[src/rtl/regfile_cmd_port.sv]
// Byte-stream command front end for the register file: decodes write/read
// commands, issues single-cycle writes and streams read data back MSB first.
module regfile_cmd_port #(
    parameter int ADDR_W = 8,
    parameter int DATA_W = 16
) (
    input  logic              clk,
    input  logic              reset,
    input  logic [7:0]        in_data,
    input  logic              in_valid,
    output logic              in_ready,
    output logic [7:0]        out_data,
    output logic              out_valid,
    input  logic              out_ready,
    output logic [ADDR_W-1:0] rf_waddr,
    output logic [DATA_W-1:0] rf_wdata,
    output logic              rf_we,
    output logic [ADDR_W-1:0] rf_raddr,
    input  logic [DATA_W-1:0] rf_rdata,
    output logic              err_opcode
);

    localparam int AB   = (ADDR_W + 7) / 8;
    localparam int DB   = DATA_W / 8;
    localparam int AW8  = AB * 8;
    localparam int MAXB = (AB > DB) ? AB : DB;
    localparam int CW   = $clog2(MAXB + 1);

    localparam logic [7:0]    OP_WRITE  = 8'h01;
    localparam logic [7:0]    OP_READ   = 8'h02;
    localparam logic [CW-1:0] ADDR_LAST = CW'(AB - 1);
    localparam logic [CW-1:0] DATA_LAST = CW'(DB - 1);

    typedef enum logic [2:0] {
        S_IDLE,
        S_ADDR,
        S_DATA,
        S_COMMIT,
        S_RLATCH,
        S_RSEND
    } state_t;

    state_t state;
    state_t state_next;

    logic [CW-1:0]     byte_cnt;
    logic              is_write;
    logic [AW8-1:0]    addr_sr;
    logic [AW8-1:0]    addr_shifted;
    logic [DATA_W-1:0] rd_sr;

    logic in_fire;
    logic out_fire;
    logic addr_done;
    logic data_done;
    logic send_done;
    logic opcode_ok;

    logic in_ready_next;
    logic out_valid_next;
    logic rf_we_next;

    assign in_fire   = in_valid && in_ready;
    assign out_fire  = out_valid && out_ready;
    assign opcode_ok = (in_data == OP_WRITE) || (in_data == OP_READ);
    assign addr_done = (state == S_ADDR)  && in_fire  && (byte_cnt == ADDR_LAST);
    assign data_done = (state == S_DATA)  && in_fire  && (byte_cnt == DATA_LAST);
    assign send_done = (state == S_RSEND) && out_fire && (byte_cnt == DATA_LAST);

    // Address bytes arrive MSB first; bits above ADDR_W are dropped on use.
    assign addr_shifted = AW8'({addr_sr, in_data});

    assign out_data = rd_sr[DATA_W-1 -: 8];

    // NOTE: sequential state uses non-blocking assignments so every flop
    // samples pre-edge values regardless of process evaluation order.
    always_ff @(posedge clk) begin
        if (reset) begin
            state <= S_IDLE;
        end else begin
            state <= state_next;
        end
    end

    // NOTE: defaulting state_next before the case keeps this purely
    // combinational; a missed branch would otherwise infer a latch.
    always_comb begin
        state_next = state;
        unique case (state)
            S_IDLE: begin
                if (in_fire && opcode_ok) begin
                    state_next = S_ADDR;
                end
            end
            S_ADDR: begin
                if (addr_done) begin
                    state_next = is_write ? S_DATA : S_RLATCH;
                end
            end
            S_DATA: begin
                if (data_done) begin
                    state_next = S_COMMIT;
                end
            end
            S_COMMIT: state_next = S_IDLE;
            S_RLATCH: state_next = S_RSEND;
            S_RSEND: begin
                if (send_done) begin
                    state_next = S_IDLE;
                end
            end
            default: state_next = S_IDLE;
        endcase
    end

    // Handshake outputs are decoded from the next state and registered, so
    // they are clean flop outputs and are low throughout reset.
    always_comb begin
        in_ready_next  = (state_next == S_IDLE) || (state_next == S_ADDR) ||
                         (state_next == S_DATA);
        out_valid_next = (state_next == S_RSEND);
        rf_we_next     = (state_next == S_COMMIT);
    end

    always_ff @(posedge clk) begin
        if (reset) begin
            in_ready   <= 1'b0;
            out_valid  <= 1'b0;
            rf_we      <= 1'b0;
            err_opcode <= 1'b0;
            rf_waddr   <= '0;
            rf_wdata   <= '0;
            rf_raddr   <= '0;
            addr_sr    <= '0;
            rd_sr      <= '0;
            byte_cnt   <= '0;
            is_write   <= 1'b0;
        end else begin
            in_ready  <= in_ready_next;
            out_valid <= out_valid_next;
            rf_we     <= rf_we_next;

            case (state)
                S_IDLE: begin
                    byte_cnt <= '0;
                    if (in_fire) begin
                        is_write <= (in_data == OP_WRITE);
                        if (!opcode_ok) begin
                            err_opcode <= 1'b1;
                        end
                    end
                end
                S_ADDR: begin
                    if (in_fire) begin
                        addr_sr <= addr_shifted;
                        if (addr_done) begin
                            byte_cnt <= '0;
                            if (is_write) begin
                                rf_waddr <= addr_shifted[ADDR_W-1:0];
                            end else begin
                                rf_raddr <= addr_shifted[ADDR_W-1:0];
                            end
                        end else begin
                            byte_cnt <= byte_cnt + 1'b1;
                        end
                    end
                end
                S_DATA: begin
                    if (in_fire) begin
                        rf_wdata <= DATA_W'({rf_wdata, in_data});
                        if (data_done) begin
                            byte_cnt <= '0;
                        end else begin
                            byte_cnt <= byte_cnt + 1'b1;
                        end
                    end
                end
                // rf_rdata is combinational from rf_raddr, already stable here.
                S_RLATCH: begin
                    rd_sr <= rf_rdata;
                end
                S_RSEND: begin
                    if (out_fire) begin
                        rd_sr <= rd_sr << 8;
                        if (send_done) begin
                            byte_cnt <= '0;
                        end else begin
                            byte_cnt <= byte_cnt + 1'b1;
                        end
                    end
                end
                default: begin
                end
            endcase
        end
    end

endmodule

[config.mk]
export PLATFORM = asap7
export DESIGN_NAME = regfile_cmd_port
export DESIGN_NICKNAME = d
export VERILOG_FILES = /design/src/rtl/regfile_cmd_port.sv
export SDC_FILE = /design/constraint.sdc
export NUM_CORES = 1
export LEC_CHECK = 0
export ABC_CLOCK_PERIOD_IN_PS = 190
export CAP_MARGIN = 20
export CORE_MARGIN = 0.5
export CORE_UTILIZATION = 40
export CORNER = BC
export DETAILED_ROUTE_END_ITERATION = 16
export DONT_BUFFER_PORTS = 1
export HOLD_SLACK_MARGIN = 2.0
export PLACE_DENSITY = 0.67
export RECOVER_POWER = 25
export SLEW_MARGIN = 20
export SYNTH_ARGS = -nofsm -noshare
export SYNTH_HDL_FRONTEND = slang
export SYNTH_SLANG_ARGS = --single-unit
[constraint.sdc]
# times in ps, capacitances in fF
create_clock -name clk -period 190 [get_ports clk]
set_clock_uncertainty 5 [all_clocks]
set_input_delay 19 -clock clk [delete_from_list [all_inputs] [get_ports clk]]
set_output_delay 19 -clock clk [all_outputs]
set_load 1 [all_outputs]
==> parameters.txt, run 1 <==
Parameter                              Value

Worst setup path
  Setup slack on the worst flop-to-flop path ... 5 ps
  Register-to-Register Path Depth ... 7
  Worst path bufs/invs ... 3
  Critical register-to-register path endpoint ... rf_waddr[7]
  CP max stage cell ... DFFHQNx2_ASAP7_75t_R
  Data arrival time of the critical path ... 217 ps
  Cell chain of the critical path ... INVx2, OR4x1, OR3x1, BUFx6f, NAND2x1, OA211x2, BUFx2
  CP max FO ... 17
  Critical path class ... reg -> reg
  Launch point of the critical path ... byte_cnt[0]
  Endpoint kind of the worst setup timing path ... flop
  Critical path's largest stage delay ... 49 ps
  Beginning of the worst register-to-register path ... byte_cnt[0]
  Worst path required time ... 222 ps
  Setup crit start kind ... flop
  Dominant delay contributor by cell family on the critical path ... simple AND/OR/NAND/NOR gates

Die
  Vert. Die Dim ... 10.9 µm
  Placement Rows ... 36
  Starting Density ... 40.9%
  Die footprint ... 118 µm²
  Chip Width ... 10.9 µm
  Core outline area ... 95.5 µm²
  Number of top-level design ports ... 72

Synth
  Fraction of the yosys area taken by sequential cells ... 43.3%
  Synthesized area per cell ... 0.124 µm²
  Net Count, Synth ... 344
  Synthesized instance count ... 316
  Post-Synthesis Cell Area ... 39.0 µm²
  Library cell occupying the most area in the post-synthesis netlist ... DFFHQNx1_ASAP7_75t_R
  Synth warnings ... 1
  Total of flip-flops plus latches after synthesis ... 58
  Distinct cell type count after synthesis ... 29
  Post-synth ARST share ... 0%
  Post-synth top area share ... 43.3%
  Biggest area contributors in the synthesized netlist ... DFFHQNx1_ASAP7_75t_R (43%), OA211x2_ASAP7_75t_R (13%), NAND2x1_ASAP7_75t_R (8.1%)
  Flip-flop cell with the highest count after synthesis ... DFFHQNx1_ASAP7_75t_R

Timing
  Achievable Freq ... 5400 MHz
  Total count of hold-check failures in the final report ... 0
  Unrepaired setup endpoints after global routing ... no
  Final number of max-transition violations ... 0
  Min cycle time layout ... 185 ps
  Transition time at the pin with the least slew margin ... 67.9 ps
  Hold slack final ... 4.56 ps
  Setup tns final ... 0 ps
  Number of failing setup endpoints in the final timing report ... 0
  Worst relative slew slack ... 78.8%
  Final worst path period share ... 97.5%

Route
  Count of routing violations after the opening detailed-route iteration ... 74
  Via density ... 6.34
  Post-detailed-route wirelength per cell ... 1.66 µm
  Antenna-violating nets left ... 0
  Final wirelength ... 763 µm
  M4 Wirelength ... 63 µm
  Number of detailed-routing iterations run before antenna repair ... 3
  Routed vias ... 2917
  Detailed-routed wire length on M3 ... 349 µm
  M2 wire length ... 299 µm
  Number of remaining DRC errors ... 0

GRT
  Vias in the first global route ... 2668
  Largest net degree at the start of global routing ... 27
  Total GRT Usage ... 7.96%
  First-pass GRT wire length ... 1200 µm
  Gr ovfl total ... 0

Hold path
  Type of the most critical hold path ... in -> reg
  Worst Hold Endpoint ... is_write
  Number of cells traversed by the worst hold path ... 4
  Hold Path Origin ... in_data[3]

Finish
  Signed area change from the synthesized netlist to the final layout ... 20.8%
  Number of diodes added for antenna fixing ... 0
  Post-Layout Cell Count ... 460
  Number of filler cells placed in the layout ... 490
  NumNets Final ... 413
  Proportion of layout cells with a drive suffix above 1 ... 42.5%
  Post-Route Utilization ... 49.3%

CTS
  Insertion delay of the later-clocked pin in the worst-skew pair ... 44 ps
  Number of levels the H-tree was split into ... 3
  Clock Tree Root ... BUFx2_ASAP7_75t_R
  CTS Buf Count ... 9
  Clock tree buffer depth ... 2
  Total number of clock tree sinks ... 58
  CTS clock-pin slew for the worst setup and hold paths ... 22 ps
  TritonCTS clock tree ... built

Flow run
  Number of maximum-capacitance violations ... 0

Status
  Status ... finished, final reports clean

Place
  Global placer's final weighted congestion ... 0.522
  Input/output buffers ... 0
  Placed instance count ... 374
  Half-perimeter wire length after detailed placement ... 495 µm

Pwr
  Leakage power ... 0.0310 µW
  Total power draw ... 902 µW
  Maximum ir drop on the vdd rail ... 0.00558 V
  Power per standard cell area ... 19100 nW/µm²
[synth_stat cells (2+ instances only)]
cell type             instances
AND3x1_ASAP7_75t_R            4
OR3x1_ASAP7_75t_R             8
DFFHQNx1_ASAP7_75t_R         58
BUFx2_ASAP7_75t_R            17
BUFx6f_ASAP7_75t_R            4
AND4x1_ASAP7_75t_R            4
INVx1_ASAP7_75t_R            62
AND2x2_ASAP7_75t_R           12
NOR2x1_ASAP7_75t_R           11
OA21x2_ASAP7_75t_R            2
OA211x2_ASAP7_75t_R          42
NAND2x1_ASAP7_75t_R          36
AOI21x1_ASAP7_75t_R           4
AO32x1_ASAP7_75t_R            8
BUFx3_ASAP7_75t_R             6
AO21x1_ASAP7_75t_R           20
OR4x1_ASAP7_75t_R             6
[state kept, by name, indices dropped and copies added, names as in the netlist]
signal      count
byte_cnt        2
rf_raddr        8
rf_we           1
rf_wdata       16
out_valid       1
is_write        1
rd_sr          16
rf_waddr        8
in_ready        1
err_opcode      1
state           3
[placed cells by master (no fill, tap or decap), drive strengths merged, types with 4 or more instances in the layout]
cell type,n
OR4,6
AND3,4
AOI21,4
NOR2,11
NAND2,36
BUF,101
AO21,20
OR3,8
INV,64
AND2,12
AO32,8
AND4,4
OA211,42
DFFHQN,58
[metal layers]
metal,GRT usage (%),part of all wire [%],vias up
M2,18.2,39,1508
M1,-,-,1174
M7,0,0,-
M4,2.51,8.3,65
M3,14.1,46,170
M5,4.51,6.7,0
M6,0,0,0
[power breakdown]
part	internal, µW	switching (µW)
registers	458	0.932
logic	30.8	23.0
clock network	222	168
[final cells by class]
class / instances / area [µm²] / area share [%]
inverter: 64 / 2.86 / 6.06
tap: 72 / 2.10 / 4.45
multi-input combinational: 165 / 16.6 / 35.2
sequential: 58 / 16.9 / 35.9
timing repair buffer: 87 / 6.90 / 14.6
clock buffer: 14 / 1.75 / 3.71
[cell families (layout without fill, tap and decap cells)]
group	after synthesis	count (layout)	share of synthesized area, %
XOR/XNOR	1	1	0.411
flip-flops	58	58	43.3
AND/OR/NAND/NOR	84	84	19.4
AO/OA/AOI/OAI	80	80	22.6
buffers and inverters	93	165	14.3
[worst min-delay path: cells and delay by family]
| kind | cells | cell delay [ps] |
|---|---|---|
| simple gates | 3 | 32 |
| compound gates | 1 | 16 |
[timing repair]
| action | CTS | global route |
|---|---|---|
| resized for setup | 0 | 3 |
| hold buffers | 62 | 7 |
| endpoints found under the hold margin | 49 | 11 |
| setup buffers | 0 | 3 |
| endpoints found under the setup margin | 0 | 6 |
[worst max-delay path by stage]
stage / endpoint / slack [ps] / cells after the start
floorplan: rf_wdata[10] / 1 / 7
global placement: rd_sr[3] / 7 / 5
detailed placement: rd_sr[6] / 5 / 5
CTS: rf_waddr[4] / 3 / 7
global route: rf_waddr[4] / 1 / 7
finish: rf_waddr[7] / 5 / 7
[metrics by stage]
stage	cell area, µm²	worst slack [ps]
final	47.1	4.81
after global routing	47.1	1.41
after detailed placement	40.0	4.77
after floorplan	39.0	1.15
after global placement	40.0	6.88
after CTS	46.3	2.77
Power figures use the tool's default switching activity.
==> run 2: changes to the inputs <==
--- a/config.mk
+++ b/config.mk
@@ -5,6 +5,7 @@
 export SDC_FILE = /design/constraint.sdc
 export NUM_CORES = 1
 export LEC_CHECK = 0
+export ABC_AREA = 1
 export ABC_CLOCK_PERIOD_IN_PS = 190
 export CAP_MARGIN = 20
 export CORE_MARGIN = 0.5
@@ -12,6 +13,7 @@
 export CORNER = BC
 export DETAILED_ROUTE_END_ITERATION = 16
 export DONT_BUFFER_PORTS = 1
+export GPL_TIMING_DRIVEN = 0
 export HOLD_SLACK_MARGIN = 2.0
 export PLACE_DENSITY = 0.67
 export RECOVER_POWER = 25
==> run 2 against run 1 <==
Effect of this change: first-iteration DRC count is 58% lower; setup slack better by 1.7 ps; sequential power hardly changed; count of clock-buffer cells in the layout is 1 lower; synthesized cell count is 4.4% higher; die area is 4.2% higher; critical path type unchanged.
==> parameters.txt, run 2 <==
Parameter                              Value

Status
  Status ... finished, final reports clean

Timing
  Number of failing setup endpoints in the final timing report ... 0 (unchanged)
  Final worst path period share ... 96.6% (-0.89 points)
  Achievable Freq ... 5450 MHz (+0.92%)
  Final number of max-transition violations ... 0 (unchanged)
  Total count of hold-check failures in the final report ... 0 (unchanged)
  Hold slack final ... 5.41 ps (+0.853 ps)
  Unrepaired setup endpoints after global routing ... no
  Min cycle time layout ... 183 ps (-1.69 ps)
  Transition time at the pin with the least slew margin ... 53.1 ps (-14.7 ps)
  Worst relative slew slack ... 83.4% (+4.6 points)

Finish
  Most frequent cells in the layout ... BUFx2_ASAP7_75t_R (103), INVx1_ASAP7_75t_R (68), DFFHQNx1_ASAP7_75t_R (56)
  Largest registers ranked by flip-flop count ... rd_sr x16, rf_wdata x16
  Post-Layout Cell Count ... 499 (+8.5%)
  Proportion of layout cells with a drive suffix above 1 ... 40.7% (-1.8 points)
  Layout Cell Area excl Fill ... 50.3 µm² (+6.8%)
  NumNets Final ... 449 (+8.7%)
  Signed area change from the synthesized netlist to the final layout ... 23.2%
  Number of diodes added for antenna fixing ... 0 (unchanged)
  Post-Route Utilization ... 50.2% (+0.83 points)
  Commonest non-fill, non-tap cell in the layout ... BUFx2_ASAP7_75t_R

GRT
  First-pass GRT wire length ... 1250 µm (+3.7%)
  Vias in the first global route ... 2834 (+6.2%)
  Total GRT Usage ... 8.05% (+0.096 points)
  Largest net degree at the start of global routing ... 11 (-59%)
  Gr ovfl total ... 0 (unchanged)

Synth
  Post-synth ARST share ... 0% (unchanged)
  Net Count, Synth ... 358 (+4.1%)
  Fraction of the yosys area taken by sequential cells ... 41.4% (-1.9 points)
  Most instantiated cells after synthesis ... INVx1_ASAP7_75t_R (68), DFFHQNx1_ASAP7_75t_R (58), AOI21x1_ASAP7_75t_R (32), NAND2x1_ASAP7_75t_R (32), NOR2x1_ASAP7_75t_R (19)
  Distinct cell type count after synthesis ... 24 (-17%)
  Post-synth top area share ... 41.4% (-1.9 points)
  Synthesized-area fraction occupied by xor and xnor cells ... 0.785% (+0.37 points)
  Simple-gate share of the synthesized area ... 18.3% (-1.1 points)
  Flip-flop cell with the highest count after synthesis ... DFFHQNx1_ASAP7_75t_R
  Post-synthesis compound-gate area fraction ... 27.1% (+4.4 points)
  Synthesized area per cell ... 0.124 µm² (+0.23%)
  Post-Synthesis Cell Area ... 40.9 µm² (+4.7%)
  Biggest area contributors in the synthesized netlist ... DFFHQNx1_ASAP7_75t_R (41%), AOI21x1_ASAP7_75t_R (9.1%), INVx1_ASAP7_75t_R (7.3%)
  Synth warnings ... 1 (unchanged)
  Library cell occupying the most area in the post-synthesis netlist ... DFFHQNx1_ASAP7_75t_R
  Synthesized-area fraction occupied by adder cells ... 0% (unchanged)
  Cell with the most instances after synthesis ... INVx1_ASAP7_75t_R
  Synthesized instance count ... 330 (+4.4%)
  Total of flip-flops plus latches after synthesis ... 58 (unchanged)
  Combinational family with the most area after synthesis ... compound AO/OA/AOI/OAI gates

Die
  Chip Width ... 11.1 µm (+2.1%)
  Placement Rows ... 37 (+2.8%)
  Core outline area ... 100 µm² (+5.0%)
  Starting Density ... 40.7% (-0.14 points)
  Vert. Die Dim ... 11.1 µm (+2.1%)
  Number of top-level design ports ... 72 (unchanged)
  Die footprint ... 123 µm² (+4.2%)

Hold path
  Worst Hold Endpoint ... rd_sr[2]
  Hold Path Origin ... rf_rdata[2]
  Number of cells traversed by the worst hold path ... 5 (+1)
  Type of the most critical hold path ... in -> reg

Place
  Placed instance count ... 404 (+8.0%)
  Area of placed instances ... 43.0 µm² (+7.5%)
  Input/output buffers ... 0 (unchanged)
  Global placer's final weighted congestion ... 0.496 (-5.1%)
  Half-perimeter wire length after detailed placement ... 533 µm (+7.7%)

Pwr
  Total power draw ... 824 µW (-8.7%)
  Maximum ir drop on the vdd rail ... 0.00596 V (+6.9%)
  Power per standard cell area ... 16400 nW/µm² (-15%)
  Leakage power ... 0.0320 µW (+3.0%)

Worst setup path
  Endpoint kind of the worst setup timing path ... flop
  Setup crit start kind ... flop
  Critical path class ... reg -> reg
  Launch point of the critical path ... state[1]
  Worst path required time ... 230 ps (+8 ps)
  CP max FO ... 10 (-7)
  Setup slack on the worst flop-to-flop path ... 7 ps (+2 ps)
  Data arrival time of the critical path ... 224 ps (+6 ps)
  Register-to-Register Path Depth ... 7 (unchanged)
  Beginning of the worst register-to-register path ... state[1]
  Critical register-to-register path endpoint ... rd_sr[13]

Route
  Routed vias ... 2891 (-0.89%)
  Detailed-routed wire length on M3 ... 354 µm (+1.4%)
  Antenna-violating nets left ... 0 (unchanged)
  Final wirelength ... 759 µm (-0.52%)
  Number of remaining DRC errors ... 0 (unchanged)
  M2 wire length ... 302 µm (+1.0%)
  Post-detailed-route wirelength per cell ... 1.52 µm (-8.3%)
  Via density ... 5.79 (-8.6%)
  Number of detailed-routing iterations run before antenna repair ... 2 (-1)
  Count of routing violations after the opening detailed-route iteration ... 31 (-58%)
  M4 Wirelength ... 57 µm (-9.5%)

CTS
  CTS Buf Count ... 9 (unchanged)
  Total number of clock tree sinks ... 58 (unchanged)
  Insertion delay of the later-clocked pin in the worst-skew pair ... 45 ps (about the same)
  Number of levels the H-tree was split into ... 3 (unchanged)
  Clock Tree Root ... BUFx2_ASAP7_75t_R
  CTS clock-pin slew for the worst setup and hold paths ... 22 ps (about the same)
  TritonCTS clock tree ... built
  Clock tree buffer depth ... 2 (unchanged)

Flow run
  Number of maximum-capacitance violations ... 0 (unchanged)
-- run 2: cell count changes in the layout (fill, tap and decap cells not counted), sizes merged, moves of 3 or more --
cell   before  now
OR3         8    0
OA21        2   10
OA211      42   16
AOI21       4   32
OR4         6    0
AND4        4    1
BUF       101  116
INV        64   73
AOI22       0    8
OAI21       1   16
AO32        8    0
NOR2       11   21
AO21       20   16
-- run 2: worst max path at each step --
stage	slack [ps]	endpoint	cells past startpoint
after floorplan	0.05	rf_raddr[5]	10
after global placement	-13	rf_raddr[5]	10
after detailed placement	-13	rf_raddr[5]	8
after CTS	0.01	rf_raddr[5]	10
after global routing	0.4	rf_raddr[5]	10
final	7	rd_sr[13]	7
-- run 2: critical path: stages, from the launching register on --
cell and delay, ps:
DFFHQNx2_ASAP7_75t_R 54, INVx1_ASAP7_75t_R 18, NOR3x1_ASAP7_75t_R 13, BUFx2_ASAP7_75t_R 25
AND2x2_ASAP7_75t_R 21, AO21x1_ASAP7_75t_R 16, BUFx2_ASAP7_75t_R 14, OA21x2_ASAP7_75t_R 16
-- run 2: per-stage QoR --
| stage | setup WS (ps) | setup TNS [ps] |
|---|---|---|
| 3_3_place_gp | -13.3 | -59.4 |
| 4_1_cts | 0.0104 | 0 |
| 6_report | 6.50 | 0 |
| 2_1_floorplan | 0.0515 | 0 |
| 3_5_place_dp | -13.0 | -93.8 |
| 5_1_grt | 0.375 | 0 |
-- run 2: power breakdown --
group	leakage [µW]	internal, µW	total (µW)	switching (µW)
logic	0.0215	37.3	74.5	37.2
registers	0.00964	458	459	1.25
clock network	0.000848	123	290	167
total	0.0320	619	824	205
-- run 2: layout make-up --
type / count / area [µm²]
Tap cell: 74 / 2.16
Fill cell: 501 / 50.0
Inverter: 71 / 3.21
Clock buffer: 13 / 1.11
Clock inverter: 2 / 0.146
Sequential cell: 58 / 16.9
Timing Repair Buffer: 80 / 5.98
Multi-Input combinational cell: 178 / 18.9
Buffer: 23 / 1.91
-- run 2: logic make-up (layout without fill, tap and decap cells) --
group	Yosys count	in the layout
and+or+nand+nor	78	78
AOI/OAI and AO/OA	98	98
xor gates and xnor gates	2	2
DFF	58	58
buffers and inverters	94	189
-- run 2: routing by layer --
metal | track usage [%] | up-vias | share of wire [%]
M7 | 0 | - | 0
M6 | 0 | 0 | 0
M5 | 3.98 | 0 | 5.8
M4 | 2.89 | 58 | 7.5
M3 | 15.2 | 142 | 47
M2 | 17.5 | 1482 | 40
M1 | - | 1209 | -
-- run 2: timing repair --
action	CTS	global route
endpoints found under the hold margin	44	2
setup buffers	4	2
endpoints found under the setup margin	7	35
resized for setup	1	2
pin swaps	1	2
hold buffers	72	2
==> run 3: changes to the inputs <==
--- a/config.mk
+++ b/config.mk
@@ -6,7 +6,7 @@
 export NUM_CORES = 1
 export LEC_CHECK = 0
 export ABC_AREA = 1
-export ABC_CLOCK_PERIOD_IN_PS = 190
+export ABC_CLOCK_PERIOD_IN_PS = 180
 export CAP_MARGIN = 20
 export CORE_MARGIN = 0.5
 export CORE_UTILIZATION = 40
@@ -15,8 +15,9 @@
 export DONT_BUFFER_PORTS = 1
 export GPL_TIMING_DRIVEN = 0
 export HOLD_SLACK_MARGIN = 2.0
-export PLACE_DENSITY = 0.67
+export PLACE_DENSITY = 0.65
 export RECOVER_POWER = 25
+export SKIP_LAST_GASP = 1
 export SLEW_MARGIN = 20
 export SYNTH_ARGS = -nofsm -noshare
 export SYNTH_HDL_FRONTEND = slang
==> constraint.sdc (replaced) <==
# times in ps, capacitances in fF
create_clock -name clk -period 180 [get_ports clk]
set_clock_uncertainty 5 [all_clocks]
set_input_delay 18 -clock clk [delete_from_list [all_inputs] [get_ports clk]]
set_output_delay 18 -clock clk [all_outputs]
set_load 1 [all_outputs]
==> run 3 against run 2 <==
Effect of this change: worst hold slack better by 0.51 ps; final area grew 3.7%; critical path depth stayed put; core utilization rose by 1.9 points; register-to-register slack worse by 2 ps; cell count up 3.2%; critical endpoint is now rf_wdata[2]; sequential share of layout area is 1.2 points lower; count of clock-buffer cells in the layout rose by 1; combinational power grew 9.7%; sequential power up 5.7%; fmax increased by 4.8%; highest routed layer unchanged.
==> parameters.txt, run 3 (synthesis results as in run 2) <==
Parameter                              Value

Die
  Core outline area ... 100 µm² (unchanged)
  Die footprint ... 123 µm² (unchanged)
  Vert. Die Dim ... 11.1 µm (unchanged)
  Chip Width ... 11.1 µm (unchanged)
  Starting Density ... 40.7% (unchanged)
  Placement Rows ... 37 (unchanged)
  Number of top-level design ports ... 72 (unchanged)

CTS
  Clock Tree Root ... BUFx2_ASAP7_75t_R
  Clock tree buffer depth ... 2 (unchanged)
  CTS clock-pin slew for the worst setup and hold paths ... 23 ps (about the same)
  Total number of clock tree sinks ... 58 (unchanged)
  Insertion delay of the later-clocked pin in the worst-skew pair ... 44 ps (about the same)
  CTS Buf Count ... 9 (unchanged)
  TritonCTS clock tree ... built
  Number of levels the H-tree was split into ... 3 (unchanged)

Timing
  Final worst path period share ... 97.2% (+0.66 points)
  Total count of hold-check failures in the final report ... 0 (unchanged)
  Achievable Freq ... 5710 MHz (+4.8%)
  Transition time at the pin with the least slew margin ... 52.1 ps (-1.05 ps)
  Min cycle time layout ... 175 ps (-8.46 ps)
  Worst relative slew slack ... 83.7% (+0.33 points)
  Fin worst setup slack ... 4.96 ps (-1.54 ps)
  Number of failing setup endpoints in the final timing report ... 0 (unchanged)
  Final number of max-transition violations ... 0 (unchanged)

Place
  Input/output buffers ... 0 (unchanged)
  Half-perimeter wire length after detailed placement ... 528 µm (-0.86%)
  Placed instance count ... 404 (unchanged)
  Worst setup timing slack at the placement stage ... -24.0 ps (-11.0 ps)
  Global placer's final weighted congestion ... 0.515 (+3.8%)

GRT
  Gr ovfl total ... 0 (unchanged)
  Largest net degree at the start of global routing ... 11 (unchanged)
  First-pass GRT wire length ... 1270 µm (+1.4%)
  Vias in the first global route ... 2756 (-2.8%)
  Total GRT Usage ... 8.16% (+0.11 points)

Route
  Post-detailed-route wirelength per cell ... 1.55 µm (+2.0%)
  Final wirelength ... 799 µm (+5.3%)
  Via density ... 5.81 (+0.31%)
  Number of remaining DRC errors ... 0 (unchanged)
  Number of detailed-routing iterations run before antenna repair ... 5 (+3)
  Routed vias ... 2993 (+3.5%)
  Antenna-violating nets left ... 0 (unchanged)
  Count of routing violations after the opening detailed-route iteration ... 59 (+90%)

Pwr
  Power per standard cell area ... 18700 nW/µm² (+14%)
  Maximum ir drop on the vdd rail ... 0.00585 V (-1.9%)
  Leakage power ... 0.0345 µW (+8.1%)
  Total power draw ... 978 µW (+19%)

Finish
  NumNets Final ... 464 (+3.3%)
  Number of diodes added for antenna fixing ... 0 (unchanged)
  Number of filler cells placed in the layout ... 496 (-1.0%)
  Most frequent cells in the layout ... BUFx2_ASAP7_75t_R (103), INVx1_ASAP7_75t_R (67), DFFHQNx1_ASAP7_75t_R (56)
  Post-Layout Cell Count ... 515 (+3.2%)
  Signed area change from the synthesized netlist to the final layout ... 27.8%
  Largest registers ranked by flip-flop count ... rd_sr x16, rf_wdata x16
  Commonest non-fill, non-tap cell in the layout ... BUFx2_ASAP7_75t_R
  Proportion of layout cells with a drive suffix above 1 ... 43.1% (+2.4 points)

Worst setup path
  Beginning of the worst register-to-register path ... state[0]
  CP max FO ... 10 (unchanged)
  Data arrival time of the critical path ... 214 ps (-10 ps)
  Setup slack on the worst flop-to-flop path ... 5 ps (-2 ps)
  Launch point of the critical path ... state[0]
  Worst path required time ... 219 ps (-11 ps)
  Critical path class ... reg -> reg
  Critical register-to-register path endpoint ... rf_wdata[2]
  Register-to-Register Path Depth ... 7 (unchanged)
  Setup crit start kind ... flop
  Endpoint kind of the worst setup timing path ... flop

Hold path
  Hold Path Origin ... rf_rdata[3]
  Worst Hold Endpoint ... rd_sr[3]
  Number of cells traversed by the worst hold path ... 5 (unchanged)
  Type of the most critical hold path ... in -> reg

Flow run
  Number of maximum-capacitance violations ... 0 (unchanged)

Status
  Status ... finished, final reports clean
## run 3: power by group
part	leakage, µW	internal (µW)	switching, µW	total, µW
clock	0.00144	222	189	411
sequential	0.00964	483	1.34	485
combinational	0.0235	41.0	40.7	81.7
total	0.0345	747	231	978
## run 3: stage by stage
step / hold WS, ps / utilization [%] / area (µm²) / TNS, ps
after floorplan: 15.5 / - / 40.9 / -32.0
after global placement: 16.2 / 42.9 / 43.0 / -376
after detailed placement: 16.4 / 42.9 / 43.0 / -433
after CTS: 2.01 / 50.6 / 50.8 / 0
after global routing: 2.96 / 52.0 / 52.2 / -0.139
final: 5.93 / 52.0 / 52.2 / 0
## run 3: layout make-up
| type | instances | area [µm²] | share of cell area [%] |
|---|---|---|---|
| tap | 74 | 2.16 | 4.13 |
| inverter | 71 | 3.22 | 6.17 |
| buffer | 23 | 1.95 | 3.74 |
| multi-input combinational | 178 | 18.9 | 36.2 |
| timing repair buffer | 95 | 7.23 | 13.8 |
| sequential | 58 | 16.9 | 32.4 |
| clock buffer | 14 | 1.68 | 3.21 |
| clock inverter | 2 | 0.146 | 0.279 |
## run 3: worst max-delay path by stage
| stage | end | slack [ps] |
|---|---|---|
| 6_report | rf_wdata[2] | 5 |
| 5_1_grt | rf_wdata[4] | -0.09 |
| 4_1_cts | rf_raddr[5] | 0.4 |
| 3_5_place_dp | rf_raddr[5] | -24 |
| 3_3_place_gp | rf_raddr[5] | -23 |
| 2_1_floorplan | rf_raddr[5] | -10 |
## run 3: metal layers
layer | track usage (%) | up-vias | wire, µm
M1 | - | 1240 | -
M2 | 18.1 | 1551 | 318
M3 | 15.7 | 149 | 391
M4 | 2.63 | 53 | 53
M5 | 3.64 | 0 | 35
M6 | 0 | 0 | 0
M7 | 0 | - | 0
## run 3: critical path, stage by stage (launching register included)
cell and delay, ps:
DFFHQNx1_ASAP7_75t_R 40, BUFx6f_ASAP7_75t_R 17, NAND2x2_ASAP7_75t_R 13, NOR2x2_ASAP7_75t_R 17, NAND2x2_ASAP7_75t_R 18, BUFx3_ASAP7_75t_R 27
NAND2x1_ASAP7_75t_R 8, OA211x2_ASAP7_75t_R 26
## run 3: timing repair
action | CTS | global route
setup buffers | 4 | 13
endpoints found under the setup margin | 47 | 38
endpoints found under the hold margin | 45 | 4
pin swaps | 1 | 2
hold buffers | 74 | 4
gates resized for setup | 4 | 1
